===== src/rtl/key_scan_module_pkg.sv =====
// Shared definitions for the push-button scanner: FSM state encoding and
// default board timing constants for a 16 MHz system clock.
package key_scan_module_pkg;

  localparam int CNT_W = 24;

  // Debounce / hold FSM encoding.
  typedef enum logic [2:0] {
    IDLE        = 3'd0,
    PRESS_CHK   = 3'd1,
    PRESSED     = 3'd2,
    LONG_HELD   = 3'd3,
    RELEASE_CHK = 3'd4
  } key_state_e;

  // Board timing at 16 MHz, in CLK cycles.
  localparam logic [CNT_W-1:0] T_DEBOUNCE_16M = 24'd320_000;    // 20 ms
  localparam logic [CNT_W-1:0] T_LONG_16M     = 24'd16_000_000; // 1 s
  localparam logic [CNT_W-1:0] T100MS_16M     = 24'd1_600_000;  // 100 ms

endpackage


===== src/rtl/key_scan_module_if.sv =====
// Button-side signal bundle: raw key level in, debounced level and event
// pulses out. The scanner sits on the slave side.
interface key_scan_module_if;
  logic Key_In;      // raw level, active-low, asynchronous
  logic Key_State;   // debounced level, 1 = pressed
  logic Key_Press;   // one-cycle pulse on accepted press
  logic Key_Release; // one-cycle pulse on accepted release
  logic Key_Long;    // one-cycle pulse after a long hold

  modport master (
    output Key_In,
    input  Key_State, Key_Press, Key_Release, Key_Long
  );

  modport slave (
    input  Key_In,
    output Key_State, Key_Press, Key_Release, Key_Long
  );
endinterface


===== src/rtl/key_scan_module_sync2.sv =====
// Two-flop synchronizer for a single asynchronous level input. The reset
// value is a parameter so idle-high and idle-low inputs both come out of
// reset in their inactive level.
module sync2_module #(
  parameter logic RST_VAL = 1'b0
) (
  input  logic i_clk,
  input  logic i_rst,
  input  logic i_d,
  output logic o_q
);

  logic r_s1;
  logic r_s2;

  // Two-stage capture; only the second stage is consumed downstream.
  always_ff @(posedge i_clk or posedge i_rst) begin
    if (i_rst) begin
      r_s1 <= RST_VAL;
      r_s2 <= RST_VAL;
    end else begin
      r_s1 <= i_d;
      r_s2 <= r_s1;
    end
  end

  assign o_q = r_s2;

endmodule


===== src/rtl/key_scan_module.sv =====
// Push-button scanner: synchronizes the raw active-low key, debounces it in
// both directions and emits single-cycle press / release / long-press
// events. Short dips during a hold are absorbed in RELEASE_CHK; the hold
// counter freezes there and resumes when the key settles low again.
module key_scan_module
  import key_scan_module_pkg::*;
#(
  parameter logic [CNT_W-1:0] T_DEBOUNCE = T_DEBOUNCE_16M,
  parameter logic [CNT_W-1:0] T_LONG     = T_LONG_16M
) (
  input  logic               CLK,
  input  logic               RST,
  key_scan_module_if.slave   key
);

  localparam logic [CNT_W-1:0] L_DEB_LAST  = T_DEBOUNCE - 24'd1;
  localparam logic [CNT_W-1:0] L_LONG_LAST = T_LONG - 24'd1;

  logic             w_s2;      // synchronized key level, 0 = pressed

  key_state_e       r_state,     w_state;
  logic [CNT_W-1:0] r_dcnt,      w_dcnt;
  logic [CNT_W-1:0] r_hcnt,      w_hcnt;
  logic             r_long_done, w_long_done;
  logic             r_key_state, w_key_state;
  logic             r_press,     w_press;
  logic             r_release,   w_release;
  logic             r_long,      w_long;

  // Raw key comes out of reset as "released" (high).
  sync2_module #(
    .RST_VAL (1'b1)
  ) u_sync (
    .i_clk (CLK),
    .i_rst (RST),
    .i_d   (key.Key_In),
    .o_q   (w_s2)
  );

  // State, counters and registered outputs.
  always_ff @(posedge CLK or posedge RST) begin
    if (RST) begin
      r_state     <= IDLE;
      r_dcnt      <= '0;
      r_hcnt      <= '0;
      r_long_done <= 1'b0;
      r_key_state <= 1'b0;
      r_press     <= 1'b0;
      r_release   <= 1'b0;
      r_long      <= 1'b0;
    end else begin
      r_state     <= w_state;
      r_dcnt      <= w_dcnt;
      r_hcnt      <= w_hcnt;
      r_long_done <= w_long_done;
      r_key_state <= w_key_state;
      r_press     <= w_press;
      r_release   <= w_release;
      r_long      <= w_long;
    end
  end

  // Next-state, counter and event decode; pulses default low every cycle.
  always_comb begin
    w_state     = r_state;
    w_dcnt      = r_dcnt;
    w_hcnt      = r_hcnt;
    w_long_done = r_long_done;
    w_key_state = r_key_state;
    w_press     = 1'b0;
    w_release   = 1'b0;
    w_long      = 1'b0;

    case (r_state)
      IDLE: begin
        w_key_state = 1'b0;
        if (!w_s2) begin
          w_state = PRESS_CHK;
          w_dcnt  = '0;
        end
      end

      PRESS_CHK: begin
        if (w_s2) begin
          // Bounce: key went high before the debounce window closed.
          w_state = IDLE;
        end else if (r_dcnt == L_DEB_LAST) begin
          w_state     = PRESSED;
          w_hcnt      = '0;
          w_press     = 1'b1;
          w_key_state = 1'b1;
          w_long_done = 1'b0;
        end else begin
          w_dcnt = r_dcnt + 24'd1;
        end
      end

      PRESSED: begin
        if (w_s2) begin
          // Hold counter is frozen while a possible release is checked.
          w_state = RELEASE_CHK;
          w_dcnt  = '0;
        end else if (r_hcnt == L_LONG_LAST) begin
          w_state     = LONG_HELD;
          w_long      = 1'b1;
          w_long_done = 1'b1;
        end else begin
          w_hcnt = r_hcnt + 24'd1;
        end
      end

      LONG_HELD: begin
        if (w_s2) begin
          w_state = RELEASE_CHK;
          w_dcnt  = '0;
        end
      end

      RELEASE_CHK: begin
        if (!w_s2) begin
          // Dip only: go back to where the hold left off.
          w_state = r_long_done ? LONG_HELD : PRESSED;
        end else if (r_dcnt == L_DEB_LAST) begin
          w_state     = IDLE;
          w_release   = 1'b1;
          w_key_state = 1'b0;
        end else begin
          w_dcnt = r_dcnt + 24'd1;
        end
      end

      default: begin
        w_state     = IDLE;
        w_key_state = 1'b0;
      end
    endcase
  end

  assign key.Key_State   = r_key_state;
  assign key.Key_Press   = r_press;
  assign key.Key_Release = r_release;
  assign key.Key_Long    = r_long;

endmodule

===== src/flat_wrapper.sv =====
// flat-port wrapper written by rule: the top's interface ports become plain ports
module key_scan_module_flat import key_scan_module_pkg::*;
#(
  parameter logic [CNT_W-1:0] T_DEBOUNCE = T_DEBOUNCE_16M,
  parameter logic [CNT_W-1:0] T_LONG     = T_LONG_16M
)
  (CLK, RST, key_Key_In, key_Key_State, key_Key_Press, key_Key_Release, key_Key_Long);
  key_scan_module_if key_i ();
  input  logic CLK;
  input  logic RST;
  input wire logic [$bits(key_i.Key_In)-1:0] key_Key_In;
  output wire logic [$bits(key_i.Key_State)-1:0] key_Key_State;
  output wire logic [$bits(key_i.Key_Press)-1:0] key_Key_Press;
  output wire logic [$bits(key_i.Key_Release)-1:0] key_Key_Release;
  output wire logic [$bits(key_i.Key_Long)-1:0] key_Key_Long;
  assign key_i.Key_In = key_Key_In;
  assign key_Key_State = key_i.Key_State;
  assign key_Key_Press = key_i.Key_Press;
  assign key_Key_Release = key_i.Key_Release;
  assign key_Key_Long = key_i.Key_Long;
  key_scan_module #(.T_DEBOUNCE(T_DEBOUNCE), .T_LONG(T_LONG)) u_core (.CLK(CLK), .RST(RST), .key(key_i));
endmodule

===== config.mk =====
export PLATFORM = ihp-sg13g2
export DESIGN_NAME = key_scan_module_flat
export DESIGN_NICKNAME = d
export VERILOG_FILES = /design/src/rtl/key_scan_module_pkg.sv /design/src/rtl/key_scan_module_if.sv /design/src/rtl/key_scan_module_sync2.sv /design/src/rtl/key_scan_module.sv /design/src/flat_wrapper.sv
export SDC_FILE = /design/constraint.sdc
export NUM_CORES = 1
export LEC_CHECK = 0
export BUFFER_PORTS_ARGS = -buffer_cell sg13g2_buf_2
export CORE_MARGIN = 24
export CORE_UTILIZATION = 35
export CTS_BUF_LIST = sg13g2_buf_8 sg13g2_buf_16
export DETAILED_ROUTE_END_ITERATION = 16
export SYNTH_ARGS = -nofsm -noshare
export SYNTH_HDL_FRONTEND = slang
export SYNTH_SLANG_ARGS = --single-unit

===== constraint.sdc =====
create_clock -name CLK -period 3.3 [get_ports CLK]
set_input_delay 0.165 -clock CLK [delete_from_list [all_inputs] [get_ports CLK]]
set_output_delay 0.165 -clock CLK [all_outputs]
set_load 0.02 [all_outputs]

Word-level counts from Yosys, hierarchy flattened
Index checks and enable logic that the tools add are counted. Widths: inputs -> output; s select.

Bits in latches: 0. Bits in read-only memories: 0. Bits in writable memories: 0. Flip-flop bits (word level): 58. Output and inout port bits: 4. Memories kept: 0. Word-level logic and storage cells: 79. Input bits: 3.

Add/subtract/negate cells: 2. Bitwise gates (word level): 1. Shift-type cells: 0. Multiplexer cells: 38. Div/mod/pow operators: 0. Multipliers: 0. Equal/unequal tests: 19. $lt $le $gt $ge: 0. Reduce and logical (&&, ||, !) cells: 9.

Operators with widths (number): $mux 24 (9); $pmux 24 s4 (1); $add 24x1->24 const B (2); $pmux 24 s2 (1); $reduce_and 5->1 (5); $eq 24x19->1 const B (1); $eq 24x24->1 const B (1); $mux 3 (8); $mux 1 (16); $pmux 3 s5 (1); $ne 2x2->1 const B (6); $ne 3x2->1 const B (3); $ne 2x1->1 const B (4); $eq 3x2->1 const B (2); $reduce_bool 4->1 (1); $eq 3x1->1 const B (1); $eq 3x3->1 const B (1); $logic_not 3->1 (1); $pmux 1 s3 (1); $pmux 1 s2 (1); $reduce_bool 2->1 (1); $reduce_or 2->1 (1); $not 1->1 (1).

Longest topological paths before layout
Gate-level depths: netlist of the first run.

Depth after elaboration: 4. Mapped depth: 10. Depth with buffers taken out: 6.

Hierarchy
From an unflattened synthesis of the first run, not the netlist that was laid out.

Cell total of the unflattened synthesis: 392. Area, all modules: 6139.8 um2.

By module, submodules not included: key_scan_module (sequential area each 2743.4 um2, area each 6020.0 um2, times used 1, cells each 387); sync2_module (sequential area each 98.0 um2, area each 119.8 um2, times used 1, cells each 5).

Worst setup path after synthesis of the first run
No wires, ideal clock.

Path type: register -> register. From: register u_core.r_dcnt[13]. To: register u_core.r_hcnt[21]. Data arrival time: 1252 ps. Period minus slack after synthesis: 1374 ps. Required time: 3178 ps. Stages on the path, launching flop included: 10. Setup slack: 1926 ps. Setup time: 122 ps. Buffers on the path: 4. Path through: dfrbpq_1 > and4_1 > buf_2 > and4_1 > buf_8 > a21oi_2 > buf_8 > buf_16 > nor4_1 > mux2_1.

Cells in the longest elaborated chain, start to end: 3.

RTL lines: from (decl) (line key_scan_module.sv:22) `logic [CNT_W-1:0] r_dcnt, w_dcnt;`; from (signal assigned) (line key_scan_module.sv:53) `r_dcnt <= w_dcnt;`; $eq 24x19->1 (line key_scan_module.sv:87) `end else if (r_dcnt == L_DEB_LAST) begin`; $ne 2x1->1 (no source line); $reduce_and 5->1 (no source line); to (signal assigned) (line key_scan_module.sv:54) `r_hcnt <= w_hcnt;`; to (decl) (line key_scan_module.sv:23) `logic [CNT_W-1:0] r_hcnt, w_hcnt;`.

Every way passes these cells. A chain may end at the register's enable or synchronous reset.

Final worst setup path of the first run
From: register u_core.r_dcnt[13]. To: register u_core.r_hcnt[5].

The elaborated chain is that of the path after synthesis.

==> flow_metrics.env, run 1 <==
export IMPL_status="finished with violations"
export IMPL_violations="fanout limit"
export IMPL_skew_ps=9.21
export IMPL_worstPathCellList="and4_1, and4_1, nand4_1, inv_4, buf_1, buf_1, buf_1, nor2_1, mux2_1"
export IMPL_leakage_nw=727
export IMPL_cts_tree="done"
export IMPL_setup_violations=0
export IMPL_drv_slew=0
export IMPL_cts_root_buf="buf_8"
export IMPL_layout_common_cells="58 x dfrbpq_1, 50 x nor2_1, 33 x buf_1"
export IMPL_worstHoldStart="u_core.u_sync.r_s1"
export IMPL_drc=0
export IMPL_metal3_length_um=4890
export IMPL_grt_pass1_vias=3016
export IMPL_synth_nets=412
export IMPL_startpoint="u_core.r_dcnt[13]"
export IMPL_ir_worst_vdd_mv=5.37
export IMPL_htreeDepth=4
export IMPL_regArea_um2=2840
export IMPL_synth_seq_cells=58
export IMPL_r2r_start="u_core.r_dcnt[13]"
export IMPL_wl_metal2_um=5610
export IMPL_ant_nets=0
export IMPL_clk_pin_slew_ps=30
export IMPL_synth_distinct_cells=36
export IMPL_grt_pass1_wl_um=18000
export IMPL_final_common_cell="dfrbpq_1"
export IMPL_overflow=0
export IMPL_crit_top_cell="buf_1"
export IMPL_whs_ps=184
export IMPL_hold_viol_final=0
export IMPL_drv_fanout=1
export IMPL_vias_per_cell=6.71
export IMPL_rows=35
export IMPL_worst_pin_slew_ps=373
export IMPL_rsz0062_at_grt="false"
export IMPL_drtIter0Drc=203
export IMPL_gp_congestion=0.448
export IMPL_avgSynthCellArea_um2=16.3
export IMPL_crit_path_start_kind="flop"
export IMPL_p_sw_mw=0.335
export IMPL_synth_cells=409
export IMPL_fin_setup_tns_ps=0
export IMPL_n_tap_cell=0
export IMPL_antenna_found_initial=0
export IMPL_fmax_ghz=0.567
export IMPL_fillers=1105
export IMPL_min_path_type="reg2reg"
export IMPL_multiInputGateArea_um2=3230
export IMPL_netlist_area_um2=6650
export IMPL_start_util_pct=36.5
export IMPL_synth_top_area_cell="dfrbpq_1"
export IMPL_numCtsBuffers=17
export IMPL_wl_metal4_um=124
export IMPL_dieArea_um2=34500
export IMPL_p_sw_share_pct=16.0
export IMPL_fin_crit_sh_pct=53.4
export IMPL_final_cells=442
export IMPL_arrival_ps=1940
export IMPL_num_nets_final=441
export IMPL_drtPass1Iterations=4
export IMPL_dp_cells=418
export IMPL_internal_power_mw=1.76
export IMPL_end_kind="flop"
export IMPL_path_class="reg2reg"
export IMPL_syn_to_final_growth_pct=9.57
export IMPL_p_clk_share_pct=47.6
export IMPL_netlist_area_leader_share_pct=42.7
export IMPL_path_delay_family="simple AND/OR/NAND/NOR gates"
export IMPL_pwr_share_comb_pct=4.0
export IMPL_clock_path_buffers=2
export IMPL_drive_gt1_share_pct=9.05
export IMPL_dr_total_vias=2966
export IMPL_r2r_setup_slack_ps=1540
export IMPL_die_h_um=186
export IMPL_io_buffers=6
export IMPL_clkLatencyLatePin_ps=300
export IMPL_grt_max_degree=17
export IMPL_hpwl_um=7830
export IMPL_die_width_um=186
export IMPL_synth_area_leaders="dfrbpq_1 43%, mux2_1 8.7%, nor2_1 5.5%, a21oi_1 2.9%, o21ai_1 2.9%"
export IMPL_ys_warnings_count=1
export IMPL_num_antenna_cells=0
export IMPL_io_pins=7
export IMPL_pwr_share_seq_pct=48.4
export IMPL_slew_headroom_pct=85.1
export IMPL_synth_seq_area_share_pct=42.7
export IMPL_powerDensity_nw_per_um2=288
export IMPL_critical_path_max_fanout=6
export IMPL_total_power_mw=2.10
export IMPL_coreArea_um2=18200
export IMPL_crit_required_ps=3480
export IMPL_grt_usage_pct=4.50
export IMPL_cts_sinks=58
export IMPL_post_cts_setup_buffer_count=0
export IMPL_cp_slowest_cell="nand4_1"
export IMPL_worst_path_buf_inv=4
export IMPL_cap_violations=0
export IMPL_post_drt_wl_per_cell_um=24.1
export IMPL_ctsResizeCount=0
export IMPL_cpPeakStageDelay_ps=270
export IMPL_fin_crit_ps=1760
export IMPL_finalWirelength_um=10600
[through the flow]
step / utilization (%) / setup slack (ps) / area [um^2]
3_5_place_dp: 35.6 / 1550 / 6490
6_report: 40.0 / 1540 / 7290
5_1_grt: 40.0 / 1410 / 7290
2_1_floorplan: - / 1910 / 6650
4_1_cts: 40.0 / 1540 / 7290
3_3_place_gp: 35.6 / 1660 / 6490
[layout make-up]
cell class / instances / area share (%)
Clock buffer: 17 / 10.3
Clock inverter: 6 / 0.448
Inverter: 22 / 1.72
Multi-Input combinational cell: 299 / 44.3
Sequential cell: 58 / 39.0
Timing Repair Buffer: 40 / 4.26
[state kept, by name, summed over array words and instances, names as in the netlist]
signal,cells
u_core.key.Key_State,1
u_core.u_sync.r_s1,1
u_core.u_sync.o_q,1
u_core.r_long_done,1
u_core.key.Key_Press,1
u_core.r_hcnt,24
u_core.key.Key_Release,1
u_core.r_dcnt,24
u_core.key.Key_Long,1
u_core.r_state,3
[power by group through the flow]
| stage | logic, mW | registers, mW | clock network (mW) |
|---|---|---|---|
| floorplan | 0.0736 | 1.02 | 0 |
| global placement | 0.0796 | 1.02 | 0 |
| detailed placement | 0.0820 | 1.02 | 0 |
| CTS | 0.0837 | 1.01 | 1.01 |
| global route | 0.0925 | 1.02 | 1.04 |
| finish | 0.0832 | 1.01 | 0.999 |
[final timing paths]
check | cells past startpoint | to
setup / recovery | 9 | u_core.r_hcnt[5]
hold / removal | 0 | u_core.u_sync.o_q
setup reg to reg | 9 | u_core.r_hcnt[5]
hold reg to reg | 0 | u_core.u_sync.o_q
max in group asynchronous | 5 | u_core.r_hcnt[22]
min in group asynchronous | 2 | u_core.r_dcnt[4]
[what timing repair did]
action / 4_1_cts / 5_1_grt
setup endpoints to repair: 0 / 0
hold buffers: 1 / 0
endpoints found under the hold margin: 1 / 0
[Yosys cell counts]
master    count
a21o_1        3
a21oi_1      21
a21oi_2       1
a221oi_1      1
a22oi_1       1
and2_1       18
and3_1        5
and3_2        1
and4_1        8
buf_1         7
buf_16        1
buf_2         6
buf_4         8
buf_8         8
dfrbpq_1     58
inv_1        21
inv_4         1
mux2_1       32
nand2_1      19
nand2b_1      3
nand3_1      19
nand3b_1      2
nand4_1      16
nor2_1       50
nor2_2        2
nor2b_1      13
nor3_1       17
nor3_2        4
nor4_1       15
nor4_2        8
o21ai_1      21
or2_1         4
or3_1         8
or4_1         3
xnor2_1       3
xor2_1        1
[per-layer routing]
layer,track usage (%),share of wire [%],up-vias
Metal5,0,0.21,-
Metal4,0,1.2,3
Metal3,7.33,46,43
Metal2,11.1,53,1375
Metal1,-,-,1545
[kinds of logic (layout without fill, tap and decap cells)]
group           Yosys count  count (layout)  share of synthesized area [%]
mux                      32              32                           8.73
compound gates           48              48                           6.90
buf+inv                  52              85                           8.73
xor+xnor                  4               4                          0.873
simple gates            215             215                           32.1
flops                    58              58                           42.7
Power figures use the tool's default switching activity.
==> run 2: changes to the inputs <==
Clock period 3.3 ns to 1.4 ns, I/O delays scaled along.
==> run 2 against run 1 <==
Against the previous run: first-iteration DRC count shrank 26%; worst setup slack got worse by 1500 ps; clock skew rose by 8.7 ps; via count rose by 9.2%; count of clock-buffer cells in the layout unchanged; largest cell class unchanged; clock power increased by 130%; the flow still finishes with violations (fanout limit); sequential share of layout area fell by 3.9 points.
==> flow_metrics.env, run 2 (synthesized netlist as in run 1, its figures left out) <==
export IMPL_status="finished with violations"
export IMPL_violations="fanout limit"
export IMPL_skew_ps=17.9
export IMPL_syn_to_final_growth_pct=22.0
export IMPL_drc=0
export IMPL_drtPass1Iterations=4
export IMPL_clkLatencyLatePin_ps=300
export IMPL_cts_sinks=58
export IMPL_grt_max_degree=17
export IMPL_layout_common_cells="64 x buf_1, 56 x dfrbpq_1, 49 x nor2_1"
export IMPL_gp_congestion=0.440
export IMPL_grt_usage_pct=4.77
export IMPL_htreeDepth=4
export IMPL_rsz0062_at_grt="true"
export IMPL_num_nets_final=502
export IMPL_dr_total_vias=3240
export IMPL_crit_required_ps=1580
export IMPL_whs_ps=136
export IMPL_reg2reg_depth=5
export IMPL_finalWirelength_um=11700
export IMPL_arrival_ps=1560
export IMPL_min_path_type="in2async"
export IMPL_multiInputGateArea_um2=3390
export IMPL_grt_pass1_wl_um=19300
export IMPL_cp_slowest_cell="nand4_1"
export IMPL_worst_path_buf_inv=0
export IMPL_grt_pass1_vias=3366
export IMPL_rr_endpoint="u_core.r_hcnt[14]"
export IMPL_r2r_start="u_core.r_hcnt[6]"
export IMPL_ir_worst_vdd_mv=5.30
export IMPL_startpoint="u_core.r_hcnt[6]"
export IMPL_fin_crit_ps=1390
export IMPL_powerDensity_nw_per_um2=613
export IMPL_hold_viol_final=0
export IMPL_post_route_util_pct=44.5
export IMPL_cap_violations=0
export IMPL_drtIter0Drc=151
export IMPL_drive_gt1_share_pct=18.5
export IMPL_leakage_nw=691
export IMPL_vias_per_cell=6.44
export IMPL_coreArea_um2=18200
export IMPL_io_buffers=6
export IMPL_drv_fanout=1
export IMPL_start_util_pct=36.5
export IMPL_hpwl_um=8630
export IMPL_fin_setup_tns_ps=0
export IMPL_rows=35
export IMPL_end_kind="flop"
export IMPL_num_antenna_cells=0
export IMPL_setup_violations=0
export IMPL_fillers=1052
export IMPL_clk_pin_slew_ps=30
export IMPL_path_delay_family="simple AND/OR/NAND/NOR gates"
export IMPL_numCtsBuffers=17
export IMPL_worstPathCellList="and4_1, and3_1, nand4_1, nor4_2, mux2_1"
export IMPL_total_power_mw=4.97
export IMPL_worst_pin_slew_ps=253
export IMPL_io_pins=7
export IMPL_cpPeakStageDelay_ps=250
export IMPL_slew_headroom_pct=89.9
export IMPL_dieArea_um2=34500
export IMPL_r2r_setup_slack_ps=10
export IMPL_clock_path_buffers=2
export IMPL_final_common_cell="buf_1"
export IMPL_n_tap_cell=0
export IMPL_post_drt_wl_per_cell_um=23.3
export IMPL_final_cells=503
export IMPL_critical_path_max_fanout=5
export IMPL_path_class="reg2reg"
export IMPL_regArea_um2=2840
export IMPL_drv_slew=0
export IMPL_fin_crit_sh_pct=98.9
export IMPL_cts_tree="done"
export IMPL_fmax_ghz=0.722
export IMPL_cts_root_buf="buf_8"
export IMPL_die_h_um=186
export IMPL_ant_nets=0
export IMPL_reg_top3="u_core.r_dcnt: 24 flops, u_core.r_hcnt: 24 flops, u_core.r_state: 3 flops"
export IMPL_crit_path_start_kind="flop"
export IMPL_antenna_found_initial=0
export IMPL_dp_cells=464
export IMPL_die_width_um=186
export IMPL_overflow=0
[run 2: cell count changes in the layout (fill, tap and decap cells not counted), sizes merged]
cell,previous run,this run
buf,56,117
[run 2: through the flow]
| step | setup slack (ps) | instance area [um^2] |
|---|---|---|
| 2_1_floorplan | 26.0 | 6650 |
| 3_3_place_gp | 19.2 | 6940 |
| 3_5_place_dp | -27.4 | 6940 |
| 4_1_cts | 5.51 | 7750 |
| 5_1_grt | -54.0 | 8110 |
| 6_report | 14.9 | 8110 |
[run 2: how the worst max path moves through the flow]
stage	to	slack [ps]	cells after the start
after global routing	u_core.r_hcnt[9]	-50	7
after floorplan	u_core.r_hcnt[21]	30	9
after CTS	u_core.r_hcnt[9]	6	7
after global placement	u_core.r_hcnt[2]	20	7
final	u_core.r_hcnt[14]	10	5
after detailed placement	u_core.r_hcnt[9]	-30	7
[run 2: repair_timing]
action | in CTS | in global routing
resized for setup | 2 | 38
setup buffers | 1 | 15
hold buffers | 1 | 0
endpoints found under the setup margin | 11 | 41
endpoints found under the hold margin | 1 | 0
cloned | 0 | 0
pin swaps | 1 | 25
[run 2: report_power, final]
part,internal (mW),switching (mW)
Clock,1.72,0.622
Sequential,2.34,0.0362
Combinational,0.117,0.137
Total,4.18,0.795
[run 2: per-layer routing]
metal   routed length (um)  global-route usage, %  up-vias
Metal3                5260                   7.85       53
Metal5                   0                      0        -
Metal1                   -                      -     1685
Metal4                 174                      0        0
Metal2                6280                   11.6     1502
[run 2: cell type report]
type                            instances  area share [%]
Multi-Input combinational cell        299            41.8
Sequential cell                        58            35.1
Timing Repair Buffer                  101            11.9
Clock buffer                           17            9.24
Inverter                               22            1.57
Clock inverter                          6           0.403
==> run 3: changes to the inputs <==
Settings changed: ABC_AREA set to 1.
==> run 3 against run 2 <==
Against the previous run: the flow finishes with violations (fanout limit, setup timing); register-to-register slack worse by 70 ps; sequential share of layout area up 4.0 points; worst setup slack worse by 69 ps; global-route usage down 0.59 points; hold slack worse by 58 ps; design area down 9.8%; wire length down 17%; clock skew down 10 ps; count of clock-buffer cells in the layout unchanged.
==> flow_metrics.env, run 3 <==
export IMPL_grt_max_degree=17
export IMPL_synth_seq_cells=58
export IMPL_crit_required_ps=1570
export IMPL_clkLatencyLatePin_ps=290
export IMPL_ant_nets=0
export IMPL_final_common_cell="buf_1"
export IMPL_layout_common_cells="69 x buf_1, 53 x inv_1, 50 x dfrbpq_1"
export IMPL_powerDensity_nw_per_um2=817
export IMPL_grt_pass1_wl_um=15100
export IMPL_n_tap_cell=0
export IMPL_reg_top3="u_core.r_dcnt: 24 flops, u_core.r_hcnt: 24 flops, u_core.r_state: 3 flops"
export IMPL_overflow=0
export IMPL_fin_crit_sh_pct=104
export IMPL_leakage_nw=537
export IMPL_vias_per_cell=5.66
export IMPL_dr_total_vias=2849
export IMPL_syn_to_final_growth_pct=33.6
export IMPL_end_kind="flop"
export IMPL_cts_tree="done"
export IMPL_synth_seq_area_share_pct=51.9
export IMPL_grt_pass1_vias=2782
export IMPL_dieArea_um2=30000
export IMPL_gp_congestion=0.442
export IMPL_numCtsBuffers=17
export IMPL_clock_path_buffers=2
export IMPL_arrival_ps=1630
export IMPL_post_route_util_pct=48.5
export IMPL_netlist_area_um2=5480
export IMPL_num_antenna_cells=0
export IMPL_io_pins=7
export IMPL_hold_viol_final=0
export IMPL_placed_cell_area_um2=5980
export IMPL_synth_cells=383
export IMPL_critical_path_max_fanout=7
export IMPL_avgSynthCellArea_um2=14.3
export IMPL_coreArea_um2=15100
export IMPL_slew_headroom_pct=90.9
export IMPL_violations="fanout limit, setup timing"
export IMPL_worst_pin_slew_ps=228
export IMPL_start_util_pct=36.3
export IMPL_synth_most_common_cell="nand2_1"
export IMPL_cts_root_buf="buf_8"
export IMPL_min_path_type="in2async"
export IMPL_synth_common_cells="65 x nand2_1, 63 x nor2_1, 58 x dfrbpq_1"
export IMPL_total_power_mw=5.98
export IMPL_hpwl_um=6520
export IMPL_netlist_area_leader_share_pct=51.9
export IMPL_path_class="reg2reg"
export IMPL_die_width_um=173
export IMPL_dp_cells=447
export IMPL_post_drt_wl_per_cell_um=19.4
export IMPL_finalWirelength_um=9740
export IMPL_preCtsSetupSlack_ps=-71.6
export IMPL_grt_usage_pct=4.17
export IMPL_synth_ff_type="dfrbpq_1"
export IMPL_num_nets_final=502
export IMPL_drv_fanout=1
export IMPL_synth_top_area_cell="dfrbpq_1"
export IMPL_io_buffers=6
export IMPL_drtIter0Drc=142
export IMPL_whs_ps=77.7
export IMPL_rsz0062_at_grt="true"
export IMPL_wl_metal2_um=5220
export IMPL_antenna_found_initial=0
export IMPL_fin_setup_tns_ps=-164
export IMPL_drive_gt1_share_pct=27.8
export IMPL_synth_area_leaders="dfrbpq_1 52%, nand2_1 8.6%, nor2_1 8.3%, inv_1 5.4%, nor3_1 4.8%"
export IMPL_drv_slew=0
export IMPL_setup_violations=9
export IMPL_drc=0
export IMPL_fin_crit_ps=1450
export IMPL_die_h_um=173
export IMPL_fin_ws_ps=-54.4
export IMPL_cts_sinks=58
export IMPL_ys_warnings_count=1
export IMPL_synth_distinct_cells=24
export IMPL_final_cell_area_um2=7320
export IMPL_final_cells=503
export IMPL_wl_metal4_um=441
export IMPL_metal3_length_um=4050
export IMPL_status="finished with violations"
export IMPL_ir_worst_vdd_mv=13.6
export IMPL_rows=32
export IMPL_cap_violations=0
export IMPL_skew_ps=7.58
export IMPL_synth_nets=386
export IMPL_clk_pin_slew_ps=30
export IMPL_htreeDepth=4
export IMPL_crit_path_start_kind="flop"
export IMPL_drtPass1Iterations=4
export IMPL_fmax_ghz=0.688
run 3: cell types whose count changed after synthesis, moves of 8 or more:
cell | previous run | this run
nand2_1 | 19 | 65
inv_1 | 21 | 54
mux2_1 | 32 | 0
and2_1 | 18 | 4
nand4_1 | 16 | 3
nor2_1 | 50 | 63
nor4_1 | 15 | 2
nor3_1 | 17 | 29
and4_1 | 8 | 0
buf_8 | 8 | 0
or3_1 | 8 | 0
run 3: path summary, 6_finish.rpt:
check                                   start  slack (ps)           endpoint  depth (start not counted)
setup / recovery             u_core.r_dcnt[8]         -50  u_core.r_hcnt[23]                         14
hold / removal                            RST          80  u_core.r_dcnt[12]                          2
setup reg to reg             u_core.r_dcnt[8]         -50  u_core.r_hcnt[23]                         14
hold reg to reg            u_core.u_sync.r_s1         200  u_core.u_sync.o_q                          0
max in group asynchronous                 RST         880  u_core.r_hcnt[17]                          4
min in group CLK           u_core.u_sync.r_s1         200  u_core.u_sync.o_q                          0
run 3: cell type report:
cell class | count | area (um^2)
clock buffer | 17 | 749
timing repair buffer | 100 | 831
sequential | 58 | 2860
multi-input combinational | 265 | 2510
clock inverter | 6 | 32.7
fill | 861 | 7780
inverter | 57 | 336
run 3: what timing repair did:
action                                  in CTS  in global routing
cloned                                       0                  0
resized for setup                           13                 70
setup buffers                                8                 26
pin swaps                                    9                 28
endpoints found under the setup margin      24                 48
hold buffers                                 1                  0
endpoints found under the hold margin        1                  0
run 3: power breakdown:
group / internal [mW] / total (mW) / switching [mW]
clock: 1.72 / 2.34 / 0.623
combinational: 0.439 / 1.12 / 0.678
sequential: 2.46 / 2.52 / 0.0641
run 3: critical path, stage by stage, from the launching register on:
cell and delay (ps):
dfrbpq_1 180, inv_1 60, nor2_1 60, nand2_1 60, nor2_1 70, nand3_1 100, buf_4 110, nand2_2 30
nand3_1 110, buf_8 120, nor3_2 120, buf_1 120, nand4_1 100, nand2_1 60, nor2_2 30
run 3: cell families after synthesis:
family / after synthesis / share of synthesized area [%]
AOI/OAI and AO/OA: 42 / 7.05
buffers and inverters: 60 / 6.36
DFF: 58 / 51.9
and+or+nand+nor: 223 / 34.7
run 3: metal layers:
layer / share of wire [%] / up-vias / track usage, %
Metal4: 4.5 / 5 / 0.0437
Metal5: 0.26 / - / 0
Metal1: - / 1513 / -
Metal3: 42 / 89 / 6.68
Metal2: 54 / 1242 / 10.4
